### src/rtl/msgpass_rqst_addr_gen.sv
// Msgpass Port A read-address sequencer with DRC replay; perf counters under MSGPASS_ADDR_GEN_PERF_CNT_EN.
// Latency: start->issue 1 cycle, issue->rqst_valid_o READ_LATENCY cycles; no backpressure, is_drc_i forces a replay.
module msgpass_rqst_addr_gen #(
    parameter int ADDR_WIDTH   = 4,
    parameter int DRC_NUM      = 1,
    parameter int READ_LATENCY = 1
) (
    input  logic                  sys_clk,
    input  logic                  rst,
    input  logic                  start_i,
    input  logic                  stop_i,
    input  logic [ADDR_WIDTH-1:0] base_addr_i,
    input  logic [ADDR_WIDTH-1:0] end_addr_i,
    input  logic [DRC_NUM-1:0]    is_drc_i,
    output logic [ADDR_WIDTH-1:0] raddr_o,
    output logic                  cen_o,
    output logic                  rqst_valid_o,
    output logic                  rqst_replay_o,
    output logic                  busy_o,
    output logic                  done_o
`ifdef MSGPASS_ADDR_GEN_PERF_CNT_EN
    ,
    output logic [15:0]           perf_issue_cnt_o,
    output logic [15:0]           perf_replay_cnt_o,
    output logic [15:0]           perf_squash_cnt_o
`endif
);

    typedef enum logic [1:0] {IDLE, READ, DRAIN} state_t;

    state_t                state_q, state_d;
    logic [ADDR_WIDTH-1:0] raddr_q, raddr_d;
    logic [ADDR_WIDTH-1:0] base_q, end_q;
    logic                  cen_q, cen_d;
    logic                  rpl_q, rpl_d;
    logic                  stop_pend_q, stop_pend_d;
    logic [2:0]            drain_cnt_q, drain_cnt_d;

    logic                  tag_vld_q  [READ_LATENCY];
    logic                  tag_rpl_q  [READ_LATENCY];
    logic [ADDR_WIDTH-1:0] tag_addr_q [READ_LATENCY];

    logic start_acc, stop_now, at_end, drain_last, replay_trig;

    assign start_acc   = (state_q == IDLE) && start_i;
    assign stop_now    = stop_pend_q | stop_i;
    assign at_end      = (raddr_q == end_q);
    assign drain_last  = (drain_cnt_q == 3'(READ_LATENCY));
    assign replay_trig = ((state_q == READ) || (state_q == DRAIN)) &&
                         tag_vld_q[READ_LATENCY-1] && !tag_rpl_q[READ_LATENCY-1] && (|is_drc_i);

    assign raddr_o       = raddr_q;
    assign cen_o         = cen_q;
    assign rqst_valid_o  = tag_vld_q[READ_LATENCY-1];
    assign rqst_replay_o = tag_rpl_q[READ_LATENCY-1];

    always_ff @(posedge sys_clk) begin
        if (rst) begin
            state_q <= IDLE;
        end else begin
            state_q <= state_d;
        end
    end

    always_comb begin
        state_d = state_q;
        case (state_q)
            IDLE:    if (start_i) state_d = READ;
            READ:    if (!replay_trig && at_end && stop_now) state_d = DRAIN;
            DRAIN: begin
                if (replay_trig)     state_d = READ;
                else if (drain_last) state_d = IDLE;
            end
            default: state_d = IDLE;
        endcase
    end

    always_comb begin
        busy_o = (state_q != IDLE);
        done_o = (state_q == DRAIN) && drain_last;
    end

    // A replay reissues the output tag's address; the normal advance rule then resumes from it.
    always_comb begin
        raddr_d     = raddr_q;
        cen_d       = cen_q;
        rpl_d       = 1'b0;
        stop_pend_d = stop_pend_q;
        drain_cnt_d = '0;
        case (state_q)
            IDLE: begin
                cen_d       = 1'b0;
                stop_pend_d = 1'b0;
                if (start_i) begin
                    raddr_d = base_addr_i;
                    cen_d   = 1'b1;
                end
            end
            READ: begin
                stop_pend_d = stop_now;
                cen_d       = 1'b1;
                if (replay_trig) begin
                    raddr_d = tag_addr_q[READ_LATENCY-1];
                    rpl_d   = 1'b1;
                end else if (at_end) begin
                    if (stop_now) cen_d = 1'b0;
                    else          raddr_d = base_q;
                end else begin
                    raddr_d = raddr_q + 1'b1;
                end
            end
            DRAIN: begin
                cen_d       = 1'b0;
                drain_cnt_d = drain_cnt_q + 3'd1;
                if (replay_trig) begin
                    raddr_d     = tag_addr_q[READ_LATENCY-1];
                    cen_d       = 1'b1;
                    rpl_d       = 1'b1;
                    drain_cnt_d = '0;
                end else if (drain_last) begin
                    stop_pend_d = 1'b0;
                end
            end
            default: cen_d = 1'b0;
        endcase
    end

    always_ff @(posedge sys_clk) begin
        if (rst) begin
            raddr_q     <= '0;
            cen_q       <= 1'b0;
            rpl_q       <= 1'b0;
            stop_pend_q <= 1'b0;
            drain_cnt_q <= '0;
            base_q      <= '0;
            end_q       <= '0;
        end else begin
            raddr_q     <= raddr_d;
            cen_q       <= cen_d;
            rpl_q       <= rpl_d;
            stop_pend_q <= stop_pend_d;
            drain_cnt_q <= drain_cnt_d;
            if (start_acc) begin
                base_q <= base_addr_i;
                end_q  <= end_addr_i;
            end
        end
    end

    // On a replay trigger every younger tag, including this cycle's issue, is squashed.
    always_ff @(posedge sys_clk) begin
        if (rst) begin
            for (int k = 0; k < READ_LATENCY; k++) begin
                tag_vld_q[k]  <= 1'b0;
                tag_rpl_q[k]  <= 1'b0;
                tag_addr_q[k] <= '0;
            end
        end else begin
            tag_vld_q[0]  <= cen_q & ~replay_trig;
            tag_rpl_q[0]  <= rpl_q;
            tag_addr_q[0] <= raddr_q;
            for (int k = 1; k < READ_LATENCY; k++) begin
                tag_vld_q[k]  <= tag_vld_q[k-1] & ~replay_trig;
                tag_rpl_q[k]  <= tag_rpl_q[k-1];
                tag_addr_q[k] <= tag_addr_q[k-1];
            end
        end
    end

`ifdef MSGPASS_ADDR_GEN_PERF_CNT_EN
    logic [15:0] issue_cnt_q, replay_cnt_q, squash_cnt_q;
    logic [2:0]  squash_n;

    function automatic logic [15:0] sat_add(input logic [15:0] a, input logic [2:0] b);
        logic [16:0] s;
        s = {1'b0, a} + {14'b0, b};
        return s[16] ? 16'hFFFF : s[15:0];
    endfunction

    always_comb begin
        squash_n = '0;
        if (replay_trig) begin
            squash_n = {2'b0, cen_q};
            for (int k = 0; k < READ_LATENCY - 1; k++) begin
                squash_n = squash_n + {2'b0, tag_vld_q[k]};
            end
        end
    end

    always_ff @(posedge sys_clk) begin
        if (rst || start_acc) begin
            issue_cnt_q  <= '0;
            replay_cnt_q <= '0;
            squash_cnt_q <= '0;
        end else begin
            issue_cnt_q  <= sat_add(issue_cnt_q, {2'b0, cen_q});
            replay_cnt_q <= sat_add(replay_cnt_q, {2'b0, replay_trig});
            squash_cnt_q <= sat_add(squash_cnt_q, squash_n);
        end
    end

    assign perf_issue_cnt_o  = issue_cnt_q;
    assign perf_replay_cnt_o = replay_cnt_q;
    assign perf_squash_cnt_o = squash_cnt_q;
`endif

endmodule

### config.mk
export PLATFORM = ihp-sg13g2
export DESIGN_NAME = msgpass_rqst_addr_gen
export DESIGN_NICKNAME = d
export VERILOG_FILES = /design/src/rtl/msgpass_rqst_addr_gen.sv
export SDC_FILE = /design/constraint.sdc
export NUM_CORES = 1
export LEC_CHECK = 0
export BUFFER_PORTS_ARGS = -buffer_cell sg13g2_buf_2
export CAP_MARGIN = 40
export CORE_MARGIN = 20
export CORE_UTILIZATION = 35
export DETAILED_ROUTE_END_ITERATION = 10
export GPL_TIMING_DRIVEN = 0
export HOLD_SLACK_MARGIN = 0.06
export PLACE_DENSITY_LB_ADDON = 0.25
export SETUP_SLACK_MARGIN = 0.2
export SKIP_CTS_REPAIR_TIMING = 1
export SLEW_MARGIN = 20
export SYNTH_ARGS = -nofsm -noshare
export SYNTH_HDL_FRONTEND = slang
export SYNTH_SLANG_ARGS = --single-unit
### constraint.sdc
create_clock -name sys_clk -period 2.35 [get_ports sys_clk]
set_input_delay 0.3525 -clock sys_clk [delete_from_list [all_inputs] [get_ports sys_clk]]
set_output_delay 0.3525 -clock sys_clk [all_outputs]
set_load 0.05 [all_outputs]
# Word level (Yosys, flattened, before mapping)

Memories as Yosys holds them, arrays and structs flattened.
Cells that the tools add are included.

Add/sub/neg operators: 2
Multipliers: 0
Div/mod/pow operators: 0
$lt $le $gt $ge: 0
Equal/unequal tests: 11
Shift-type cells: 0
Muxes and demuxes: 29
Bitwise gates (word level): 5
Reduce and logical (&&, ||, !) cells: 22

Operator list:

| cell                                                                   | count |
|---|---|
| 4-bit 2-to-1 mux                                                       | 6 |
| 1-bit 2-to-1 mux                                                       | 15 |
| 4-bit case mux with 3 select lines                                     | 1 |
| 2-bit 2-to-1 mux                                                       | 4 |
| 2-bit inequality test (second input constant)                          | 4 |
| 1-bit logical AND                                                      | 7 |
| 1-bit case mux with 3 select lines                                     | 2 |
| 2-bit case mux with 3 select lines                                     | 1 |
| 3-bit AND reduction                                                    | 2 |
| 4-bit by 1-bit adder with 4-bit output (second input constant)         | 1 |
| 4-bit equality test                                                    | 1 |
| 4-bit inequality test (second input constant)                          | 1 |
| 4-bit AND reduction                                                    | 1 |
| 2-bit OR reduction                                                     | 2 |
| 4-bit OR reduction                                                     | 1 |
| 3-bit by 1-bit adder with 3-bit output (second input constant)         | 1 |
| 3-bit by 1-bit equality test with 1-bit output (second input constant) | 1 |
| 3-bit inequality test (second input constant)                          | 1 |
| 1-bit inverter                                                         | 3 |
| 3-bit nonzero test                                                     | 1 |
| 3-bit OR reduction                                                     | 1 |
| 2-bit by 1-bit equality test with 1-bit output (second input constant) | 1 |
| 2-bit equality test (second input constant)                            | 1 |
| 1-bit zero test                                                        | 2 |
| other kinds (7)                                                        | 8 |

Bits in registers: 20
Bits in latches: 0
Memory bits (writable): 6
ROM bits: 0
Output and inout bits: 9
Word-level logic and storage cells: 80
Memories kept: 3

Memory list:

| memory     | words | bits a word | read ports | clocked after Yosys merged registers in | wr ports | RTL line | RTL |
|---|---|---|---|---|---|---|---|
| tag_addr_q | 1     | 4           | 1          | 0                                       | 1        | 41       | `logic [ADDR_WIDTH-1:0] tag_addr_q [READ_LATENCY];` |
| tag_rpl_q  | 1     | 1           | 1          | 0                                       | 1        | 40       | `logic tag_rpl_q [READ_LATENCY];` |
| tag_vld_q  | 1     | 1           | 1          | 0                                       | 1        | 39       | `logic tag_vld_q [READ_LATENCY];` |

# Depth between registers and ports, before layout

Gate-level depths: netlist (run 1).

Depth after elaboration: 10
Depth in mapped cells: 6
Gate-level depth less buffers: 5

# Worst setup path before layout (run 1)

OpenSTA, ideal clock, no wires.

Path type: reg-to-reg
From: register raddr_q[0] (netlist: raddr_o[0])
To: register raddr_q[3] (netlist: raddr_o[3])
Setup time: 0.138 ns
Arrival: 1.060 ns
Data required time: 2.212 ns
Setup slack: 1.152 ns
Stages on the path, launching flop included: 7
Clock period less this slack: 1.198 ns
Path through: dfrbpq_1 xnor2_1 nand4_1 buf_2 mux2_1 o21ai_1 a221oi_1

Cells in the longest elaborated chain, start to end: 4

RTL lines:

| item                                                                          | RTL line | RTL |
|---|---|---|
| from (decl)                                                                   | 32       | `logic [ADDR_WIDTH-1:0] raddr_q, raddr_d;` |
| from (signal assigned)                                                        | 138      | `raddr_q <= raddr_d;` |
| 4-bit by 1-bit adder with 4-bit output or 4-bit equality test (tied branches) | 109, 47  |  |
| 4-bit 2-to-1 mux                                                              | 105      | `end else if (at_end) begin` |
| 4-bit 2-to-1 mux                                                              | 102      | `if (replay_trig) begin` |
| 4-bit case mux with 3 select lines                                            | 90       | `case (state_q)` |

Several ways; a longest one is shown, not always the timed one.
A chain may end at the register's enable or synchronous reset.

# Final worst setup path (run 1)

From: register state_q[1]
To: output port done_o

Cells in the longest elaborated chain, start to end: 2

RTL lines:

| item                   | RTL line | RTL |
|---|---|---|
| from (decl)            | 31       | `state_t state_q, state_d;` |
| from (signal assigned) | 61       | `state_q <= state_d;` |
| 2-bit equality test    | 80       | `done_o = (state_q == DRAIN) && drain_last;` |
| 1-bit logical AND      | 80       |  |
| to (decl)              | 20       | `output logic done_o` |

No other way between the ends.

==> flow_summary.ini, run 1 <==
[die]
rows = 21
dieArea_um2 = 15000
die_h_um = 122
start_util = 0.365
tap_cells = 0
core_um2 = 6520
io_pins = 22
fp.dieW_um = 122

[timing]
finalHoldViolCount = 0
rsz0062_at_grt = false
setup_viol = 0
period_minus_slack_ns = 1.36
final_max_slew_viol_count = 0
fmax_mhz = 737
fin_crit_sh = 0.577
slew_headroom = 0.867
finClkSkew_ns = 0.00471
setup_tns_ns = 0
drv_fanout = 0
worst-slew-pin-transition_ns = 0.333

[layout]
drive_gt1_frac = 0.147
fin_cells = 197
final_util = 0.437
syn2layout_area_growth_pct = 19.7
n_fill_cell = 418
fin_nets = 210
fin_area_um2 = 2850
n_antenna_cell = 0
register_area_um2 = 1270
multi_input_area_um2 = 976

[job]
maxCapViolCount = 0

[min_path]
hold_depth = 1
hp-class = reg2reg
hold_start = rpl_q$_SDFF_PP0_

[worst_setup_path]
timing.rr.start = raddr_o[0]$_SDFFE_PP0P_
start_kind = flop
path_max_fanout = 8
reg2reg_depth = 7
required_ns = 2.00
cp-end-kind = output pin
crit_start = state_q[1]$_SDFFE_PP0P_
crit_type = reg2out
cp.arrival_ns = 1.00

[clock_network]
cts_made_buffers = 5
worstSkewPairLatency_ns = 0.20
cts_htree_levels = 2
clock_path_buffers = 2
clockRootBuffer = buf_4
cts_tree = done
cts.clk_slew.worst_paths_ns = 0.05
clkSinkCount = 26

[pwr]
power_switching_uw = 256
pwr-share-seq = 0.628
p_int_uw = 824
ir_drop_mv = 3.11
leakagePower_uw = 0.235
p_comb_frac = 0.204
clockPowerShare = 0.168
swShare = 0.237
total_power_uw = 1080
power_density_nw_per_um2 = 379

[grt]
track_usage = 0.0426
antenna_found_initial = 0
grt_max_degree = 9
grt_pass1_vias = 1087
grt_pass1_wl_mm = 7.01
grt-ovfl-total = 0

[route]
num_vias = 1054
drt-vias-per-instance = 5.35
wl_mm = 4.40
drt-initial-drc-count = 44
antenna_left = 0
drtPass1Iterations = 4
drc = 0
wl_per_cell_um = 22.3

[yosys]
synthCells = 142
synth-simple-area-share = 0.180
seq_area_frac_synth = 0.535
synth-xor-area-share = 0.0488
synth-warning-count = 1
synth_seq_cells = 26
avgSynthCellArea_um2 = 16.8
synthMuxAreaShare = 0.0389
syn_area_um2 = 2380
synth_comb_area_leader = simple AND/OR/NAND/NOR gates
synth.area.top_cells = dfrbpq_1 54%, nand2_1 5.8%, a221oi_1 5.5%, a21oi_1 5.0%, nor2_1 4.0%
yosys-top-cells-count = 26 x dfrbpq_1, 19 x nand2_1, 14 x inv_1
synth_cell_types = 26
ys.flop_type = dfrbpq_1
synth_compound_area_frac = 0.143
synth_top_cell_area_share = 0.535
yosysMostFrequentCell = dfrbpq_1
synth_top_area_cell = dfrbpq_1

[placed_design]
dp.cells = 190
place_congestion = 0.508
dp_hpwl_mm = 3.48
io_buffers = 20
placed_area_um2 = 2760

[run_status]
outcome = finished clean
==> through the flow <==
stage          worst slack [ns]  hold WS (ns)
3_5_place_dp              0.809         0.253
5_1_grt                   0.905         0.269
3_3_place_gp               1.00         0.250
6_report                  0.993         0.264
2_1_floorplan              1.15         0.246
4_1_cts                   0.967         0.267
==> cell type report <==
class | instances | area share
flip-flops and latches | 26 | 0.447
clock buffers | 5 | 0.0255
clock inverters | 2 | 0.00382
repair buffers | 23 | 0.0714
inverters | 14 | 0.0268
tie cells | 26 | 0.0663
multi-input cells | 96 | 0.343
plain buffers | 5 | 0.0159
==> flip-flops by register name, indices dropped and copies added, names as in the netlist <==
register	count
base_q	4
end_q	4
raddr_o	4
tag_addr_q	4
drain_cnt_q	3
state_q	2
cen_o	1
rpl_q	1
stop_pend_q	1
tag_rpl_q	1
tag_vld_q	1
==> cells by family after synthesis <==
group | after synthesis
buf+inv | 19
simple gates | 52
xor+xnor | 8
compound gates | 31
mux | 5
flops | 26
other cells | 1
==> worst max-delay path, stage by stage, from the launching register on <==
cell	delay [ns]
dfrbpq_1	0.26
nor2b_2	0.23
nor2b_1	0.15
buf_2	0.17
==> power groups by stage <==
| stage | sequential, µW | combinational [µW] | clock, µW |
|---|---|---|---|
| 5_1_grt | 680 | 242 | 203 |
| 6_report | 678 | 221 | 181 |
| 3_5_place_dp | 687 | 220 | 0 |
| 4_1_cts | 678 | 221 | 188 |
| 3_3_place_gp | 686 | 213 | 0 |
| 2_1_floorplan | 710 | 136 | 0 |
==> worst paths after layout <==
kind | endpoint | slack, ns
setup / recovery | done_o | 0.99
hold / removal | tag_rpl_q[0]$_SDFF_PP0_ | 0.26
setup reg to reg | raddr_o[0]$_SDFFE_PP0P_ | 1.00
hold reg to reg | tag_rpl_q[0]$_SDFF_PP0_ | 0.26
==> placed cells by master, fill, tap and decap left out <==
cell	synthesis	routed
nand2b_1	2	2
mux2_2	1	1
a21o_1	2	2
a221oi_1	9	9
buf_2	1	21
mux2_1	4	4
tiehi	1	26
o21ai_1	6	6
nor2b_2	1	1
and2_1	2	2
a22oi_1	1	1
buf_4	1	6
nand4_1	2	2
xnor2_1	6	6
buf_1	3	6
nor2_1	13	13
inv_1	14	16
nor2b_1	5	5
or2_1	1	1
nand2_1	19	19
nand3b_1	2	2
nand3_1	2	2
nor3_1	3	3
dfrbpq_1	26	26
a21oi_1	13	13
xor2_1	2	2
==> per-layer routing <==
layer | share of wire | routed length (µm) | up-vias | GRT usage
Metal2 | 0.56 | 2460 | 459 | 0.107
Metal3 | 0.44 | 1920 | 7 | 0.0679
Metal1 | - | - | 588 | -
Metal5 | 0 | 0 | - | 0
Metal4 | 0.0050 | 22 | 0 | 0
Note: power is estimated with default switching activity, not from simulation.
==> run 2: changes to the inputs <==
--- a/config.mk
+++ b/config.mk
@@ -5,6 +5,7 @@
 export SDC_FILE = /design/constraint.sdc
 export NUM_CORES = 1
 export LEC_CHECK = 0
+export ABC_AREA = 1
 export BUFFER_PORTS_ARGS = -buffer_cell sg13g2_buf_2
 export CAP_MARGIN = 40
 export CORE_MARGIN = 20
==> constraint.sdc (replaced) <==
create_clock -name sys_clk -period 1.1 [get_ports sys_clk]
set_input_delay 0.165 -clock sys_clk [delete_from_list [all_inputs] [get_ports sys_clk]]
set_output_delay 0.165 -clock sys_clk [all_outputs]
set_load 0.05 [all_outputs]
==> flow_summary.ini, run 2 <==
[layout]
fin_nets = 273
n_antenna_cell = 0
syn2layout_area_growth_pct = 37.9
layout_common_cells = 36 x buf_1, 26 x tiehi, 22 x inv_1, 22 x buf_2, 20 x a21oi_1
final_util = 0.516
final_common_cell = buf_1
drive_gt1_frac = 0.280
fin_area_um2 = 3420

[clock_network]
cts.clk_slew.worst_paths_ns = 0.05
clkSinkCount = 26
cts_made_buffers = 5
clock_path_buffers = 2
worstSkewPairLatency_ns = 0.20
cts_htree_levels = 2
clockRootBuffer = buf_4
cts_tree = done

[die]
die_h_um = 124
io_pins = 22
rows = 21
start_util = 0.374
tap_cells = 0
dieArea_um2 = 15400
core_um2 = 6630
fp.dieW_um = 124

[yosys]
yosysMostFrequentCell = dfrbpq_1
seq_area_frac_synth = 0.514
yosys-top-cells-count = 26 x dfrbpq_1, 25 x inv_1, 25 x nor2_1
synth_seq_cells = 26
synth_top_cell_area_share = 0.514
ys.flop_type = dfrbpq_1
avgSynthCellArea_um2 = 14.8
synthCells = 168
synth_cell_types = 22
synth.area.top_cells = dfrbpq_1 51%, a21oi_1 8.4%, nor2_1 7.3%, inv_1 5.5%, nand2_1 4.7%
synth-warning-count = 1
syn_area_um2 = 2480
synth_top_area_cell = dfrbpq_1

[route]
drt-initial-drc-count = 66
drc = 0
wl_per_cell_um = 19.3
antenna_left = 0
drt-vias-per-instance = 4.90
wl_mm = 5.03
drtPass1Iterations = 4
num_vias = 1278

[worst_setup_path]
path_max_fanout = 8
cp.arrival_ns = 1.15
crit_type = reg2reg
reg2reg_slack_ns = 0.02
crit_start = tag_rpl_q[0]$_SDFF_PP0_
start_kind = flop
timing.rr.start = tag_rpl_q[0]$_SDFF_PP0_
reg2reg_depth = 11
r2r_end = raddr_o[0]$_SDFFE_PP0P_
cp-end-kind = flop
required_ns = 1.17

[pwr]
total_power_uw = 2730
ir_drop_mv = 3.26
leakagePower_uw = 0.214
power_density_nw_per_um2 = 800

[run_status]
outcome = finished clean

[timing]
rsz0062_at_grt = true
fmax_mhz = 927
worst-slew-pin-transition_ns = 0.188
finalHoldViolCount = 0
fin_crit_sh = 0.980
setup_viol = 0
period_minus_slack_ns = 1.08
finClkSkew_ns = 0.00397
slew_headroom = 0.925
final_max_slew_viol_count = 0
drv_fanout = 0

[grt]
track_usage = 0.0423
grt_pass1_vias = 1230
grt_pass1_wl_mm = 7.26
grt-ovfl-total = 0
antenna_found_initial = 0
grt_max_degree = 9

[min_path]
hp-class = in2reg
hold_start = end_addr_i[2]
hold_end = end_q[2]$_SDFFE_PP0P_
hold_depth = 3

[placed_design]
io_buffers = 21
placed_area_um2 = 2890
place_congestion = 0.468
dp_hpwl_mm = 3.53

[job]
maxCapViolCount = 0
run 2: changes by cell type in the layout (fill, tap and decap cells not counted), sizes merged, moves of 5 or more:
cell / before / now
a221oi: 9 / 0
o21ai: 6 / 12
nor2: 13 / 30
inv: 16 / 28
buf: 33 / 70
a21oi: 13 / 23
mux2: 5 / 0
run 2: how the worst max path moves through the flow:
| stage | to | slack (ns) | depth (start not counted) |
|---|---|---|---|
| final | raddr_o[0]$_SDFFE_PP0P_ | 0.02 | 11 |
| after global routing | raddr_o[0]$_SDFFE_PP0P_ | -0.06 | 9 |
| after CTS | raddr_o[0]$_SDFFE_PP0P_ | -0.16 | 9 |
| after detailed placement | raddr_o[0]$_SDFFE_PP0P_ | -0.13 | 9 |
| after global placement | raddr_o[0]$_SDFFE_PP0P_ | -0.13 | 9 |
| after floorplan | raddr_o[3]$_SDFFE_PP0P_ | 0.08 | 10 |
run 2: logic make-up (layout without fill, tap and decap cells):
logic type	count (synthesis)	count (layout)	synth area share
simple gates	61	61	0.203
other cells	1	26	0.00293
xor+xnor	11	11	0.0644
buf+inv	30	98	0.0703
compound gates	39	39	0.146
flops	26	26	0.514
run 2: layout make-up:
| type | count | area [µm²] |
|---|---|---|
| inverter | 26 | 152 |
| tie | 26 | 189 |
| multi-input combinational | 111 | 1070 |
| fill | 404 | 3210 |
| timing repair buffer | 60 | 557 |
| clock buffer | 6 | 79.8 |
| buffer | 4 | 61.7 |
| sequential | 26 | 1300 |
| clock inverter | 2 | 10.9 |
run 2: critical path, stage by stage (launching register included):
cell and delay (ns):
dfrbpq_2 0.19, inv_2 0.03, nand3_1 0.10, buf_8 0.11, nor2_2 0.09, nor2_2 0.05
nand2_2 0.03, nand2_2 0.05, nand2_2 0.09, buf_1 0.09, a21oi_1 0.05, nor2_1 0.07
run 2: power breakdown:
group	switching, µW	internal (µW)
Sequential	65.3	1450
Combinational	473	349
Clock	207	184
Total	746	1990
run 2: through the flow:
stage	setup TNS, ns	hold slack (ns)	cells	worst slack, ns
finish	0	0.129	261	0.0216
floorplan	0	0.246	193	0.0834
global route	-0.115	0.121	261	-0.0559
global placement	-0.460	0.253	214	-0.129
CTS	-0.958	0.124	225	-0.164
detailed placement	-0.672	0.254	217	-0.129
run 2: per-layer routing:
metal	wire length, µm	vias to the layer above	track usage
Metal1	-	715	-
Metal4	158	2	0
Metal3	1940	26	0.0658
Metal2	2910	535	0.109
Metal5	17	-	0
==> run 3: changes to the inputs <==
--- a/config.mk
+++ b/config.mk
@@ -13,7 +13,7 @@
 export DETAILED_ROUTE_END_ITERATION = 10
 export GPL_TIMING_DRIVEN = 0
 export HOLD_SLACK_MARGIN = 0.06
-export PLACE_DENSITY_LB_ADDON = 0.25
+export PLACE_DENSITY = 0.59
 export SETUP_SLACK_MARGIN = 0.2
 export SKIP_CTS_REPAIR_TIMING = 1
 export SLEW_MARGIN = 20
==> flow_summary.ini, run 3 (synthesis gave the netlist of run 2 again) <==
[run_status]
outcome = finished clean

[pwr]
power_density_nw_per_um2 = 799
ir_drop_mv = 9.74
leakagePower_uw = 0.213

[die]
fp.dieW_um = 124
rows = 21
io_pins = 22
tap_cells = 0
dieArea_um2 = 15400
core_um2 = 6630
die_h_um = 124
start_util = 0.374

[clock_network]
clockRootBuffer = buf_4
clock_path_buffers = 2
cts_tree = done
clkSinkCount = 26
cts_made_buffers = 5
cts.clk_slew.worst_paths_ns = 0.05
cts_htree_levels = 2
worstSkewPairLatency_ns = 0.20

[timing]
holdWs_ns = 0.130
finClkSkew_ns = 0.00585
setup_viol = 0
finalHoldViolCount = 0
layout_setup_ws_ns = 0.0139
worst-slew-pin-transition_ns = 0.191
fmax_mhz = 921
drv_fanout = 0
rsz0062_at_grt = true
setup_tns_ns = 0
slew_headroom = 0.924
final_max_slew_viol_count = 0
period_minus_slack_ns = 1.09
fin_crit_sh = 0.987

[worst_setup_path]
required_ns = 1.18
reg2reg_slack_ns = 0.01
crit_type = reg2reg
cp_slowest_cell = dfrbpq_2
cp.arrival_ns = 1.17
cp-end-kind = flop
crit_family = simple AND/OR/NAND/NOR gates
path_max_fanout = 4
path_buf_inv = 2
cpPeakStageDelay_ns = 0.21
start_kind = flop
crit_chain = xnor2_1 > nand2_1 > nor2_2 > buf_1 > buf_2 > nand2_2 > nand2_2 > a21oi_2 > nor2_2 > nor2_1

[layout]
drive_gt1_frac = 0.274
fin_area_um2 = 3400
final_common_cell = buf_1
fin_nets = 278
layout_common_cells = 42 x buf_1, 26 x tiehi, 24 x buf_2, 22 x inv_1
n_fill_cell = 415
n_antenna_cell = 0
syn2layout_area_growth_pct = 37.1

[grt]
grt_pass1_wl_mm = 7.09
grt_max_degree = 9
grt-ovfl-total = 0
track_usage = 0.0414
grt_pass1_vias = 1188
antenna_found_initial = 0

[min_path]
hp-class = in2reg

[route]
num_vias = 1313
antenna_left = 0
drc = 0
wl_per_cell_um = 18.4
wl_mm = 4.91
drtPass1Iterations = 4
drt-initial-drc-count = 58
drt-vias-per-instance = 4.94

[placed_design]
dp_hpwl_mm = 3.46
placed_area_um2 = 2890
pre_cts_ws_ns = -0.125
place_congestion = 0.468
io_buffers = 21

[job]
maxCapViolCount = 0
run 3: changes by cell type in the layout (fill, tap and decap cells not counted):
cell,previous run,this run
a21oi_1,20,19
dfrbpq_2,14,13
buf_1,36,42
buf_4,5,7
dfrbpq_1,12,13
nand2_2,5,6
nand2_1,14,13
a21oi_2,3,4
buf_2,22,24
buf_8,7,2
run 3: layer usage:
metal	track usage	vias up	share of wire	routed length, µm
Metal5	0	-	0	0
Metal4	0	0	0.022	106
Metal3	0.0631	23	0.40	1950
Metal2	0.108	562	0.58	2850
Metal1	-	728	-	-
run 3: power by group:
| group | switching, µW | internal [µW] |
|---|---|---|
| clock network | 205 | 184 |
| registers | 63.8 | 1450 |
| logic | 479 | 331 |
run 3: through the flow:
stage               total power, µW  std cells   util
finish                         2720        266  0.513
global route                   2850        266  0.513
CTS                            2530        225  0.449
detailed placement             2140        217  0.435
global placement               2130        214  0.432
floorplan                      1970        193      -
run 3: area by class of cell:
class / count / area, µm² / area share
plain buffers: 4 / 38.1 / 0.0112
clock buffers: 6 / 79.8 / 0.0235
clock inverters: 2 / 10.9 / 0.00320
inverters: 26 / 152 / 0.0448
multi-input cells: 111 / 1080 / 0.317
flip-flops and latches: 26 / 1300 / 0.382
tie cells: 26 / 189 / 0.0555
repair buffers: 65 / 553 / 0.163
run 3: final timing paths:
check,endpoint,startpoint,depth (start not counted)
worst max-delay path,raddr_o[2]$_SDFFE_PP0P_,raddr_o[0]$_SDFFE_PP0P_,10
worst min-delay path,end_q[0]$_SDFFE_PP0P_,end_addr_i[0],3
worst min register to register,tag_rpl_q[0]$_SDFF_PP0_,rpl_q$_SDFF_PP0_,1
worst max register to register,raddr_o[2]$_SDFFE_PP0P_,raddr_o[0]$_SDFFE_PP0P_,10
run 3: worst register-to-register path: cells and delay by family, from the launching register on:
kind	cells	stage delay, ns
AOI/OAI and AO/OA	1	0.06
xor gates and xnor gates	1	0.10
buffers and inverters	2	0.21
DFF	1	0.21
and+or+nand+nor	6	0.40
